**src/rtl/mux_2to1.sv**
```systemverilog
// -----------------------------------------------------------------------------
// mux_2to1
//
// Registered WIDTH-bit 2:1 data selector for the ROM/register datapath, e.g.
// choosing between a register-file operand and a ROM/immediate word.
//
// Ports:
//   clk  - system clock, rising-edge active (unused when REG_OUT = 0)
//   rst  - asynchronous, active-high reset (unused when REG_OUT = 0)
//   in0  - data source selected when sel is not a clean 1
//   in1  - data source selected when sel = 1
//   sel  - source select
//   out  - selected data; registered (1-cycle latency) or combinational
//
// Parameters:
//   WIDTH     - data width
//   REG_OUT   - 1: registered output, 0: combinational bypass
//   RESET_VAL - value loaded into the output register on reset
// -----------------------------------------------------------------------------
module mux_2to1 #(
    parameter int unsigned       WIDTH     = 32,
    parameter bit                REG_OUT   = 1'b1,
    parameter logic [WIDTH-1:0]  RESET_VAL = '0
) (
    input  logic             clk,
    input  logic             rst,
    input  logic [WIDTH-1:0] in0,
    input  logic [WIDTH-1:0] in1,
    input  logic             sel,
    output logic [WIDTH-1:0] out
);

    logic [WIDTH-1:0] w_next;

    // An if-statement takes the else branch for X/Z, so anything other than a
    // clean 1 on sel selects in0 and sel alone can never put X on the output.
    always_comb begin
        w_next = in0;
        if (sel == 1'b1) begin
            w_next = in1;
        end
    end

    if (REG_OUT) begin : g_reg
        logic [WIDTH-1:0] r_out;

        always_ff @(posedge clk or posedge rst) begin
            if (rst) begin
                r_out <= RESET_VAL;
            end else begin
                r_out <= w_next;
            end
        end

        assign out = r_out;
    end else begin : g_comb
        // Clock and reset are intentionally ignored in the bypass variant.
        logic w_unused_clk_rst;
        assign w_unused_clk_rst = clk ^ rst;

        assign out = w_next;
    end

endmodule

```
**config.mk**
```make
export PLATFORM = ihp-sg13g2
export DESIGN_NAME = mux_2to1
export DESIGN_NICKNAME = d
export VERILOG_FILES = /design/src/rtl/mux_2to1.sv
export SDC_FILE = /design/constraint.sdc
export NUM_CORES = 1
export LEC_CHECK = 0
export BUFFER_PORTS_ARGS = -buffer_cell sg13g2_buf_2
export CORE_MARGIN = 30
export CORE_UTILIZATION = 38
export DETAILED_ROUTE_END_ITERATION = 6
export GPL_TIMING_DRIVEN = 0
export PLACE_DENSITY = 0.74
export SETUP_SLACK_MARGIN = 0.4
export SLEW_MARGIN = 20
export SYNTH_ARGS = -nofsm -noshare
export SYNTH_HDL_FRONTEND = slang
export SYNTH_SLANG_ARGS = --single-unit
```
**constraint.sdc**
```tcl
create_clock -name clk -period 2.5 [get_ports clk]
set_clock_uncertainty 0.15 [all_clocks]
set_input_delay 0.375 -clock clk [delete_from_list [all_inputs] [get_ports clk]]
set_output_delay 0.375 -clock clk [all_outputs]
set_load 0.1 [all_outputs]
```
Word-level counts from Yosys, hierarchy flattened
Index checks and enable logic that the tools add are counted.
{"block": "word_totals", "regBits": 32, "inputBits": 67, "output_inout_bits": 32, "wordCells": 2}
{"block": "classes", "n_mux": 1}
{"cell": "$mux 32", "n": 1}

Depth between registers and ports, before layout
Gate-level depths: netlist of run 1.
{"block": "depth", "depth_word": 1, "ltp_mapped": 3}

Worst setup path before layout of run 1
No wires, ideal clock.
{"block": "synth_path", "path_type": "register -> output", "from": "register g_reg.r_out[0], in the netlist out[0]", "to": "output out[0]", "arrival_ns": 0.425, "setup_slack_ns": 1.550, "path_stages_with_launch": 1, "path_buffers": 0, "cell_sequence": "dfrbpq_1"}
{"item": "from (decl)", "line_no": "45", "source": "logic [WIDTH-1:0] r_out;"}
{"item": "from (signal assigned)", "line_no": "51", "source": "r_out <= w_next;"}
{"item": "to (decl)", "line_no": "30", "source": "output logic [WIDTH-1:0] out"}
No word-level cell between the ends.

==> results.sh, run 1 <==
export IMPL_status="finished clean"
export IMPL_wl_metal4_microns=107
export IMPL_crit_path_start_kind="input port"
export IMPL_netSwitchingFraction=0.235
export IMPL_powerDensity_nw_per_um2=358
export IMPL_fin_crit_sh=0.481
export IMPL_ys_types=5
export IMPL_worstMarginPinSlew_ns=0.250
export IMPL_final_cell_area_sq_um=3410
export IMPL_hold_viol_final=0
export IMPL_p_seq_frac=0.593
export IMPL_numPortBuffers=97
export IMPL_fin_crit_ns=1.20
export IMPL_grt_pass1_vias=1065
export IMPL_hold_slack_ns=0.201
export IMPL_dpl_worst_slack_ns=1.04
export IMPL_synth_area_sq_um=2340
export IMPL_detail_route_antenna_nets=0
export IMPL_synth_top_area_cell="dfrbpq_1"
export IMPL_place_gp_congestion=0.592
export IMPL_hp_start="in1[13]"
export IMPL_clkTransAtPathRegs_ns=0.03
export IMPL_rsz0062_at_grt="no"
export IMPL_cts_tree="done"
export IMPL_slew_headroom=0.900
export IMPL_finalSetupTns_ns=0
export IMPL_path_class="in -> async"
export IMPL_placed_cells=174
export IMPL_taps=0
export IMPL_grt_max_degree=9
export IMPL_pwr_share_comb=0.212
export IMPL_wl_mm=6.90
export IMPL_dieArea_sq_um=19200
export IMPL_design_core_area_sq_um=5880
export IMPL_num_rows=20
export IMPL_synth_seq_area_share=0.670
export IMPL_clock_sinks=32
export IMPL_overflow=0
export IMPL_num_vias=934
export IMPL_leakage_nw=183
export IMPL_ios=99
export IMPL_root_buffer="buf_4"
export IMPL_largest_register_ffs=32
export IMPL_postCtsSetupBuffers=0
export IMPL_synthTopCellsByArea="dfrbpq_1, mux2_1, buf_16"
export IMPL_p_total_mw=1.22
export IMPL_hold_buffers=0
export IMPL_numCtsBuffers=9
export IMPL_drc=0
export IMPL_grt_pass1_wl_mm=9.42
export IMPL_finalWorstSetupSlack_ns=1.30
export IMPL_cp_max_fo=8
export IMPL_fin_nets=252
export IMPL_cts_max_path_buffers=2
export IMPL_synth_common_cells="dfrbpq_1, mux2_1, buf_16"
export IMPL_max_vdd_ir_drop_mv=3.55
export IMPL_wl_metal2_mm=3.47
export IMPL_grt_use_total=0.0505
export IMPL_critPathArrivalTime_ns=1.09
export IMPL_vias_per_cell=5.10
export IMPL_syn_inst=69
export IMPL_fp_dieH_microns=138
export IMPL_final_util=0.580
export IMPL_critPathLaunch="rst"
export IMPL_syn_nets=136
export IMPL_dpl_hpwl_mm=6.14
export IMPL_drv_cap=0
export IMPL_synth_top_flop_cell="dfrbpq_1"
export IMPL_cp_required_ns=2.38
export IMPL_ys_warn_count=1
export IMPL_setup_viol=0
export IMPL_cts_resized=0
export IMPL_synth_top_cell_area_share=0.670
export IMPL_layout_cells_non_filler=183
export IMPL_drv_fanout=0
export IMPL_end_kind="asynchronous set/reset pin"
export IMPL_syn_avg_cell_area_sq_um=33.9
export IMPL_clockPowerShare=0.195
export IMPL_start_util=0.398
export IMPL_drv_slew=0
export IMPL_drive_gt1_frac=0.612
export IMPL_power_switching_uw=287
export IMPL_n_antenna_cell=0
export IMPL_syn_to_final_growth_pct=45.7
export IMPL_hold_path_class="in -> reg"
export IMPL_synth_most_common_cell="dfrbpq_1"
export IMPL_placement_cell_area_sq_um=3280
export IMPL_internal_power_uw=933
export IMPL_antenna_found_initial=0
export IMPL_drt_iter0_markers=29
export IMPL_htree_levels=3
export IMPL_wl_per_cell_microns=37.7
export IMPL_fmax_mhz=832
export IMPL_wl_metal3_mm=3.33
export IMPL_ys_seq_elements=32
export IMPL_first_pass_iters=4
export IMPL_die_w_microns=138
-- kinds of logic (layout without fill, tap and decap cells) --
family                 after synthesis  in the layout  synth area share
buffers and inverters                5            119            0.0799
multiplexers                        32             32             0.250
flip-flops                          32             32             0.670
-- path summary, 6_finish.rpt --
path / cells after the start / endpoint
max: 5 / out[14]
min: 2 / out[13]
max in group clk: 1 / out[20]
min in group asynchronous: 3 / out[9]
-- critical path: stages --
cell and delay (ns):
buf_2 0.06, inv_1 0.03, buf_1 0.14, buf_1 0.22
buf_1 0.25
-- layout make-up --
cell class / count / area [sq um]
multi-input combinational: 32 / 584
sequential: 32 / 1570
timing repair buffer: 105 / 938
inverter: 1 / 5.44
fill: 307 / 2470
buffer: 4 / 181
clock buffer: 9 / 131
-- power by group through the flow --
stage	Combinational [mW]	Sequential [mW]	Clock [mW]
floorplan	0.0501	0.863	0
CTS	0.261	0.724	0.248
detailed placement	0.262	0.730	0
global placement	0.256	0.729	0
finish	0.259	0.724	0.238
global route	0.269	0.725	0.267
-- metal layers --
| metal | GRT usage | part of all wire |
|---|---|---|
| Metal4 | 0 | 0.016 |
| Metal2 | 0.122 | 0.50 |
| Metal3 | 0.0844 | 0.48 |
| Metal5 | 0 | 0 |
-- cells in the final DEF (no fill, tap or decap), drive strengths merged --
cell,instances
buf,118
mux2,32
inv,1
dfrbpq,32
(Power assumes the default switching activity.)
==> inputs of run 2 (changes only) <==
--- a/config.mk
+++ b/config.mk
@@ -5,12 +5,13 @@
 export SDC_FILE = /design/constraint.sdc
 export NUM_CORES = 1
 export LEC_CHECK = 0
+export ABC_AREA = 1
 export BUFFER_PORTS_ARGS = -buffer_cell sg13g2_buf_2
 export CORE_MARGIN = 30
 export CORE_UTILIZATION = 38
 export DETAILED_ROUTE_END_ITERATION = 6
 export GPL_TIMING_DRIVEN = 0
-export PLACE_DENSITY = 0.74
+export PLACE_DENSITY = 0.7
 export SETUP_SLACK_MARGIN = 0.4
 export SLEW_MARGIN = 20
 export SYNTH_ARGS = -nofsm -noshare
==> constraint.sdc (replaced) <==
create_clock -name clk -period 1.2 [get_ports clk]
set_clock_uncertainty 0.15 [all_clocks]
set_input_delay 0.18 -clock clk [delete_from_list [all_inputs] [get_ports clk]]
set_output_delay 0.18 -clock clk [all_outputs]
set_load 0.1 [all_outputs]
==> results.sh, run 2 <==
export IMPL_fin_crit_sh=0.720
export IMPL_vias_per_cell=4.78
export IMPL_hold_path_class="in -> reg"
export IMPL_overflow=0
export IMPL_postCtsSetupBuffers=0
export IMPL_antenna_found_initial=0
export IMPL_synth_seq_area_share=0.565
export IMPL_ys_types=7
export IMPL_ys_warn_count=1
export IMPL_synth_common_cells="nand2_2, nand2_1, dfrbpq_1"
export IMPL_taps=0
export IMPL_cpMaxStageDelayCell="dfrbpq_1"
export IMPL_cp_cell_sequence="buf_8"
export IMPL_cts_max_path_buffers=2
export IMPL_crit_family="flip-flops"
export IMPL_fmax_mhz=1160
export IMPL_synthTopCellsByArea="dfrbpq_1, nand2_2, nand2_1"
export IMPL_grt_max_degree=9
export IMPL_grt_pass1_wl_mm=14.5
export IMPL_drv_fanout=0
export IMPL_wl_per_cell_microns=32.5
export IMPL_syn_avg_cell_area_sq_um=20.2
export IMPL_synth_area_sq_um=2770
export IMPL_detail_route_antenna_nets=0
export IMPL_grt_pass1_vias=1685
export IMPL_clkTransAtPathRegs_ns=0.04
export IMPL_drc=0
export IMPL_final_cell_area_sq_um=5610
export IMPL_cp_required_ns=0.87
export IMPL_wl_mm=10.4
export IMPL_largest_register_ffs=32
export IMPL_final_util=0.794
export IMPL_cp_max_fo=1
export IMPL_drt_iter0_markers=123
export IMPL_first_pass_iters=4
export IMPL_rsz0062_at_grt="yes"
export IMPL_slew_headroom=0.900
export IMPL_grt_use_total=0.0655
export IMPL_dpl_hpwl_mm=6.60
export IMPL_layout_commonest_cell="buf_2"
export IMPL_critPathArrivalTime_ns=0.53
export IMPL_powerDensity_nw_per_um2=528
export IMPL_n_antenna_cell=0
export IMPL_power_switching_uw=727
export IMPL_synth_most_common_cell="nand2_2"
export IMPL_crit_buf_inv=1
export IMPL_ys_seq_elements=32
export IMPL_design_core_area_sq_um=7070
export IMPL_path_class="reg -> out"
export IMPL_crit_path_start_kind="flip-flop"
export IMPL_num_vias=1526
export IMPL_place_gp_congestion=0.595
export IMPL_synth_top_area_cell="dfrbpq_1"
export IMPL_cts_tree="done"
export IMPL_pwr_share_comb=0.296
export IMPL_fp_dieH_microns=145
export IMPL_synth_top_flop_cell="dfrbpq_1"
export IMPL_die_w_microns=145
export IMPL_layout_common_cells="buf_2, dlygate4sd3_1, nand2_2"
export IMPL_clock_sinks=32
export IMPL_n_fill_cell=216
export IMPL_drv_slew=0
export IMPL_worst_path_largest_cell_delay_ns=0.20
export IMPL_root_buffer="buf_4"
export IMPL_drv_cap=0
export IMPL_internal_power_mw=2.23
export IMPL_dieArea_sq_um=21200
export IMPL_num_rows=22
export IMPL_status="finished clean"
export IMPL_drive_gt1_frac=0.630
export IMPL_worstMarginPinSlew_ns=0.251
export IMPL_p_seq_frac=0.528
export IMPL_clockPowerShare=0.176
export IMPL_fin_nets=388
export IMPL_placement_cell_area_sq_um=3740
export IMPL_wl_metal2_mm=5.84
export IMPL_numCtsBuffers=9
export IMPL_synth_top_cell_area_share=0.565
export IMPL_netSwitchingFraction=0.246
export IMPL_hold_viol_final=0
export IMPL_numPortBuffers=97
export IMPL_ios=99
export IMPL_wl_metal3_mm=4.38
export IMPL_start_util=0.393
export IMPL_wl_metal4_microns=148
export IMPL_syn_inst=137
export IMPL_max_vdd_ir_drop_mv=7.19
export IMPL_leakage_nw=182
export IMPL_htree_levels=3
export IMPL_multi_input_area_sq_um=914
export IMPL_fin_crit_ns=0.864
export IMPL_syn_to_final_growth_pct=102
export IMPL_syn_nets=204
export IMPL_seq_area_sq_um=1610
export IMPL_end_kind="output port"
export IMPL_setup_viol=0
[run 2: cell types whose count changed after synthesis]
cell | previous run | this run
inv_16 | 0 | 1
mux2_2 | 2 | 0
nand2_2 | 0 | 60
buf_8 | 0 | 3
nand2_1 | 0 | 36
mux2_1 | 30 | 0
[run 2: path summary, 6_finish.rpt]
| kind | cells after the start | slack (ns) | end | start |
|---|---|---|---|---|
| min in group asynchronous | 3 | 0.13 | out[5] | rst |
| hold / removal | 4 | 0.01 | out[31] | sel |
| max in group asynchronous | 4 | 0.46 | out[22] | rst |
| setup / recovery | 1 | 0.34 | out[11] | out[11] |
[run 2: through the flow]
step / setup TNS, ns / worst slack [ns] / power (mW) / cells / hold slack, ns
floorplan: 0 / 0.417 / 1.94 / 137 / 0.122
global placement: 0 / 0.202 / 2.10 / 234 / 0.191
detailed placement: -0.605 / -0.0761 / 2.12 / 245 / 0.193
CTS: 0 / 0.330 / 2.92 / 319 / 0.0121
global route: 0 / 0.300 / 3.05 / 319 / 0.00566
finish: 0 / 0.336 / 2.96 / 319 / 0.0101
[run 2: kinds of logic after synthesis]
kind of cell | synth area share
buf+inv | 0.105
simple gates | 0.330
flops | 0.565
[run 2: cell type report]
| class | count | area share |
|---|---|---|
| timing repair buffer | 173 | 0.474 |
| sequential | 32 | 0.287 |
| multi-input combinational | 96 | 0.163 |
| clock buffer | 9 | 0.0233 |
| buffer | 7 | 0.0450 |
| inverter | 2 | 0.00744 |
[run 2: power by group through the flow]
stage                     Clock (mW)  Combinational [mW]  Sequential [mW]
final                          0.521               0.876             1.56
after global routing           0.580               0.907             1.56
after CTS                      0.533               0.850             1.54
after detailed placement           0               0.588             1.53
after global placement             0               0.575             1.53
after floorplan                    0               0.133             1.81
[run 2: what timing repair did]
item / 4_1_cts / 5_1_grt
pin swaps: 0 / 0
gates resized for setup: 78 / 21
hold endpoints to repair: 32 / 0
setup endpoints to repair: 48 / 33
hold buffers: 65 / 0
[run 2: worst min-delay path, cell delays in order]
cell and delay, ns:
buf_16 0.06, inv_16 0.03, nand2_1 0.03, nand2_1 0.04
[run 2: layer usage]
metal,track usage,share of wire
Metal5,0,0
Metal4,0.00190,0.014
Metal3,0.0986,0.42
Metal2,0.170,0.56
==> inputs of run 3 (changes only) <==
--- a/config.mk
+++ b/config.mk
@@ -5,13 +5,13 @@
 export SDC_FILE = /design/constraint.sdc
 export NUM_CORES = 1
 export LEC_CHECK = 0
-export ABC_AREA = 1
+export ABC_AREA = 0
 export BUFFER_PORTS_ARGS = -buffer_cell sg13g2_buf_2
 export CORE_MARGIN = 30
 export CORE_UTILIZATION = 38
 export DETAILED_ROUTE_END_ITERATION = 6
 export GPL_TIMING_DRIVEN = 0
-export PLACE_DENSITY = 0.7
+export PLACE_DENSITY = 0.74
 export SETUP_SLACK_MARGIN = 0.4
 export SLEW_MARGIN = 20
 export SYNTH_ARGS = -nofsm -noshare
==> constraint.sdc (replaced) <==
create_clock -name clk -period 0.8 [get_ports clk]
set_clock_uncertainty 0.15 [all_clocks]
set_input_delay 0.12 -clock clk [delete_from_list [all_inputs] [get_ports clk]]
set_output_delay 0.12 -clock clk [all_outputs]
set_load 0.1 [all_outputs]
==> results.sh, run 3 (synthesized netlist as in run 1, its figures left out) <==
export IMPL_status="complete, but fails checks"
export IMPL_wl_metal3_mm=3.06
export IMPL_finalSetupTns_ns=0
export IMPL_vias_per_cell=5.22
export IMPL_fmax_mhz=1260
export IMPL_cp_cell_sequence="buf_16"
export IMPL_n_antenna_cell=0
export IMPL_drv_slew=0
export IMPL_design_core_area_sq_um=5880
export IMPL_numPortBuffers=97
export IMPL_layout_common_cells="buf_2, dfrbpq_2, mux2_1"
export IMPL_max_vdd_ir_drop_mv=5.15
export IMPL_critPathArrivalTime_ns=0.52
export IMPL_dieArea_sq_um=19200
export IMPL_slew_headroom=0.973
export IMPL_numCtsBuffers=9
export IMPL_leakage_nw=150
export IMPL_cp_max_fo=1
export IMPL_drive_gt1_frac=0.830
export IMPL_worstMarginPinSlew_ns=0.0667
export IMPL_path_class="reg -> out"
export IMPL_cp_required_ns=0.53
export IMPL_end_kind="output port"
export IMPL_taps=0
export IMPL_fin_crit_ns=0.793
export IMPL_rsz0062_at_grt="yes"
export IMPL_drv_cap=0
export IMPL_start_util=0.398
export IMPL_antenna_found_initial=0
export IMPL_syn_to_final_growth_pct=101
export IMPL_drt_iter0_markers=39
export IMPL_cpMaxStageDelayCell="dfrbpq_2"
export IMPL_wl_metal4_microns=16
export IMPL_hold_slack_ns=-0.0540
export IMPL_clkTransAtPathRegs_ns=0.03
export IMPL_largest_register_ffs=32
export IMPL_setup_viol=0
export IMPL_hold_viol_final=32
export IMPL_drc=0
export IMPL_crit_buf_inv=1
export IMPL_final_util=0.802
export IMPL_ios=99
export IMPL_overflow=0
export IMPL_num_rows=20
export IMPL_hold_path_class="in -> reg"
export IMPL_root_buffer="buf_4"
export IMPL_cp_depth=1
export IMPL_fp_dieH_microns=138
export IMPL_num_vias=982
export IMPL_clock_sinks=32
export IMPL_crit_path_start_kind="flip-flop"
export IMPL_cts_max_path_buffers=2
export IMPL_htree_levels=3
export IMPL_grt_pass1_wl_mm=10.7
export IMPL_final_cell_area_sq_um=4710
export IMPL_cts_tree="done"
export IMPL_layout_commonest_cell="buf_2"
export IMPL_die_w_microns=138
export IMPL_powerDensity_nw_per_um2=913
export IMPL_worst_path_largest_cell_delay_ns=0.21
export IMPL_placement_cell_area_sq_um=3360
export IMPL_grt_max_degree=9
export IMPL_failed_checks="negative hold slack"
export IMPL_crit_family="flip-flops"
export IMPL_fin_crit_sh=0.991
export IMPL_wl_metal2_mm=4.69
export IMPL_first_pass_iters=4
export IMPL_grt_use_total=0.0558
export IMPL_dpl_hpwl_mm=6.17
export IMPL_detail_route_antenna_nets=0
export IMPL_wl_mm=7.77
export IMPL_place_gp_congestion=0.623
export IMPL_grt_pass1_vias=1108
export IMPL_hold_path_depth=2
export IMPL_fin_nets=257
export IMPL_wl_per_cell_microns=41.3
export IMPL_drv_fanout=0
run 3: changes by cell type in the layout (fill, tap and decap cells not counted):
| cell | previous run | this run |
|---|---|---|
| mux2_2 | 0 | 2 |
| dfrbpq_1 | 10 | 0 |
| nand2_2 | 60 | 0 |
| nand2_1 | 36 | 0 |
| buf_8 | 29 | 20 |
| mux2_1 | 0 | 30 |
| dfrbpq_2 | 22 | 32 |
| inv_2 | 1 | 0 |
| buf_16 | 11 | 28 |
| dlygate4sd3_1 | 65 | 0 |
| buf_2 | 68 | 64 |
| buf_1 | 7 | 2 |
run 3: final cells by class:
type,instances,area [sq um]
Inverter,1,34.5
Buffer,4,181
Timing Repair Buffer,110,2160
Fill cell,178,1170
Sequential cell,32,1630
Clock buffer,9,131
Multi-Input combinational cell,32,584
run 3: where the power goes:
group	total, mW	switching [mW]	internal (mW)
combinational	1.19	0.570	0.623
sequential	2.36	0.0652	2.29
clock	0.753	0.343	0.410
run 3: through the flow:
stage	worst slack (ns)	power (mW)	cells
floorplan	0.135	2.91	69
finish	0.00691	4.30	188
global route	-0.0377	4.43	188
detailed placement	-0.439	3.15	174
global placement	0.112	3.13	166
CTS	-0.00245	4.31	184
run 3: worst paths after layout:
check | start | end | slack (ns)
min in group asynchronous | rst | out[9] | 0.08
max in group asynchronous | rst | out[13] | 0.32
max | out[23] | out[23] | 0.007
min | in0[10] | out[10] | -0.05
run 3: metal layers:
| metal | global-route usage | up-vias | share of wire |
|---|---|---|---|
| Metal1 | - | 508 | - |
| Metal2 | 0.152 | 468 | 0.60 |
| Metal3 | 0.0795 | 6 | 0.39 |
| Metal4 | 0 | 0 | 0.0021 |
| Metal5 | 0 | - | 0 |
run 3: timing repair:
action | CTS | global route
setup buffers | 1 | 4
hold endpoints to repair | 32 | 32
endpoints found under the setup margin | 94 | 80
gates resized for setup | 115 | 4
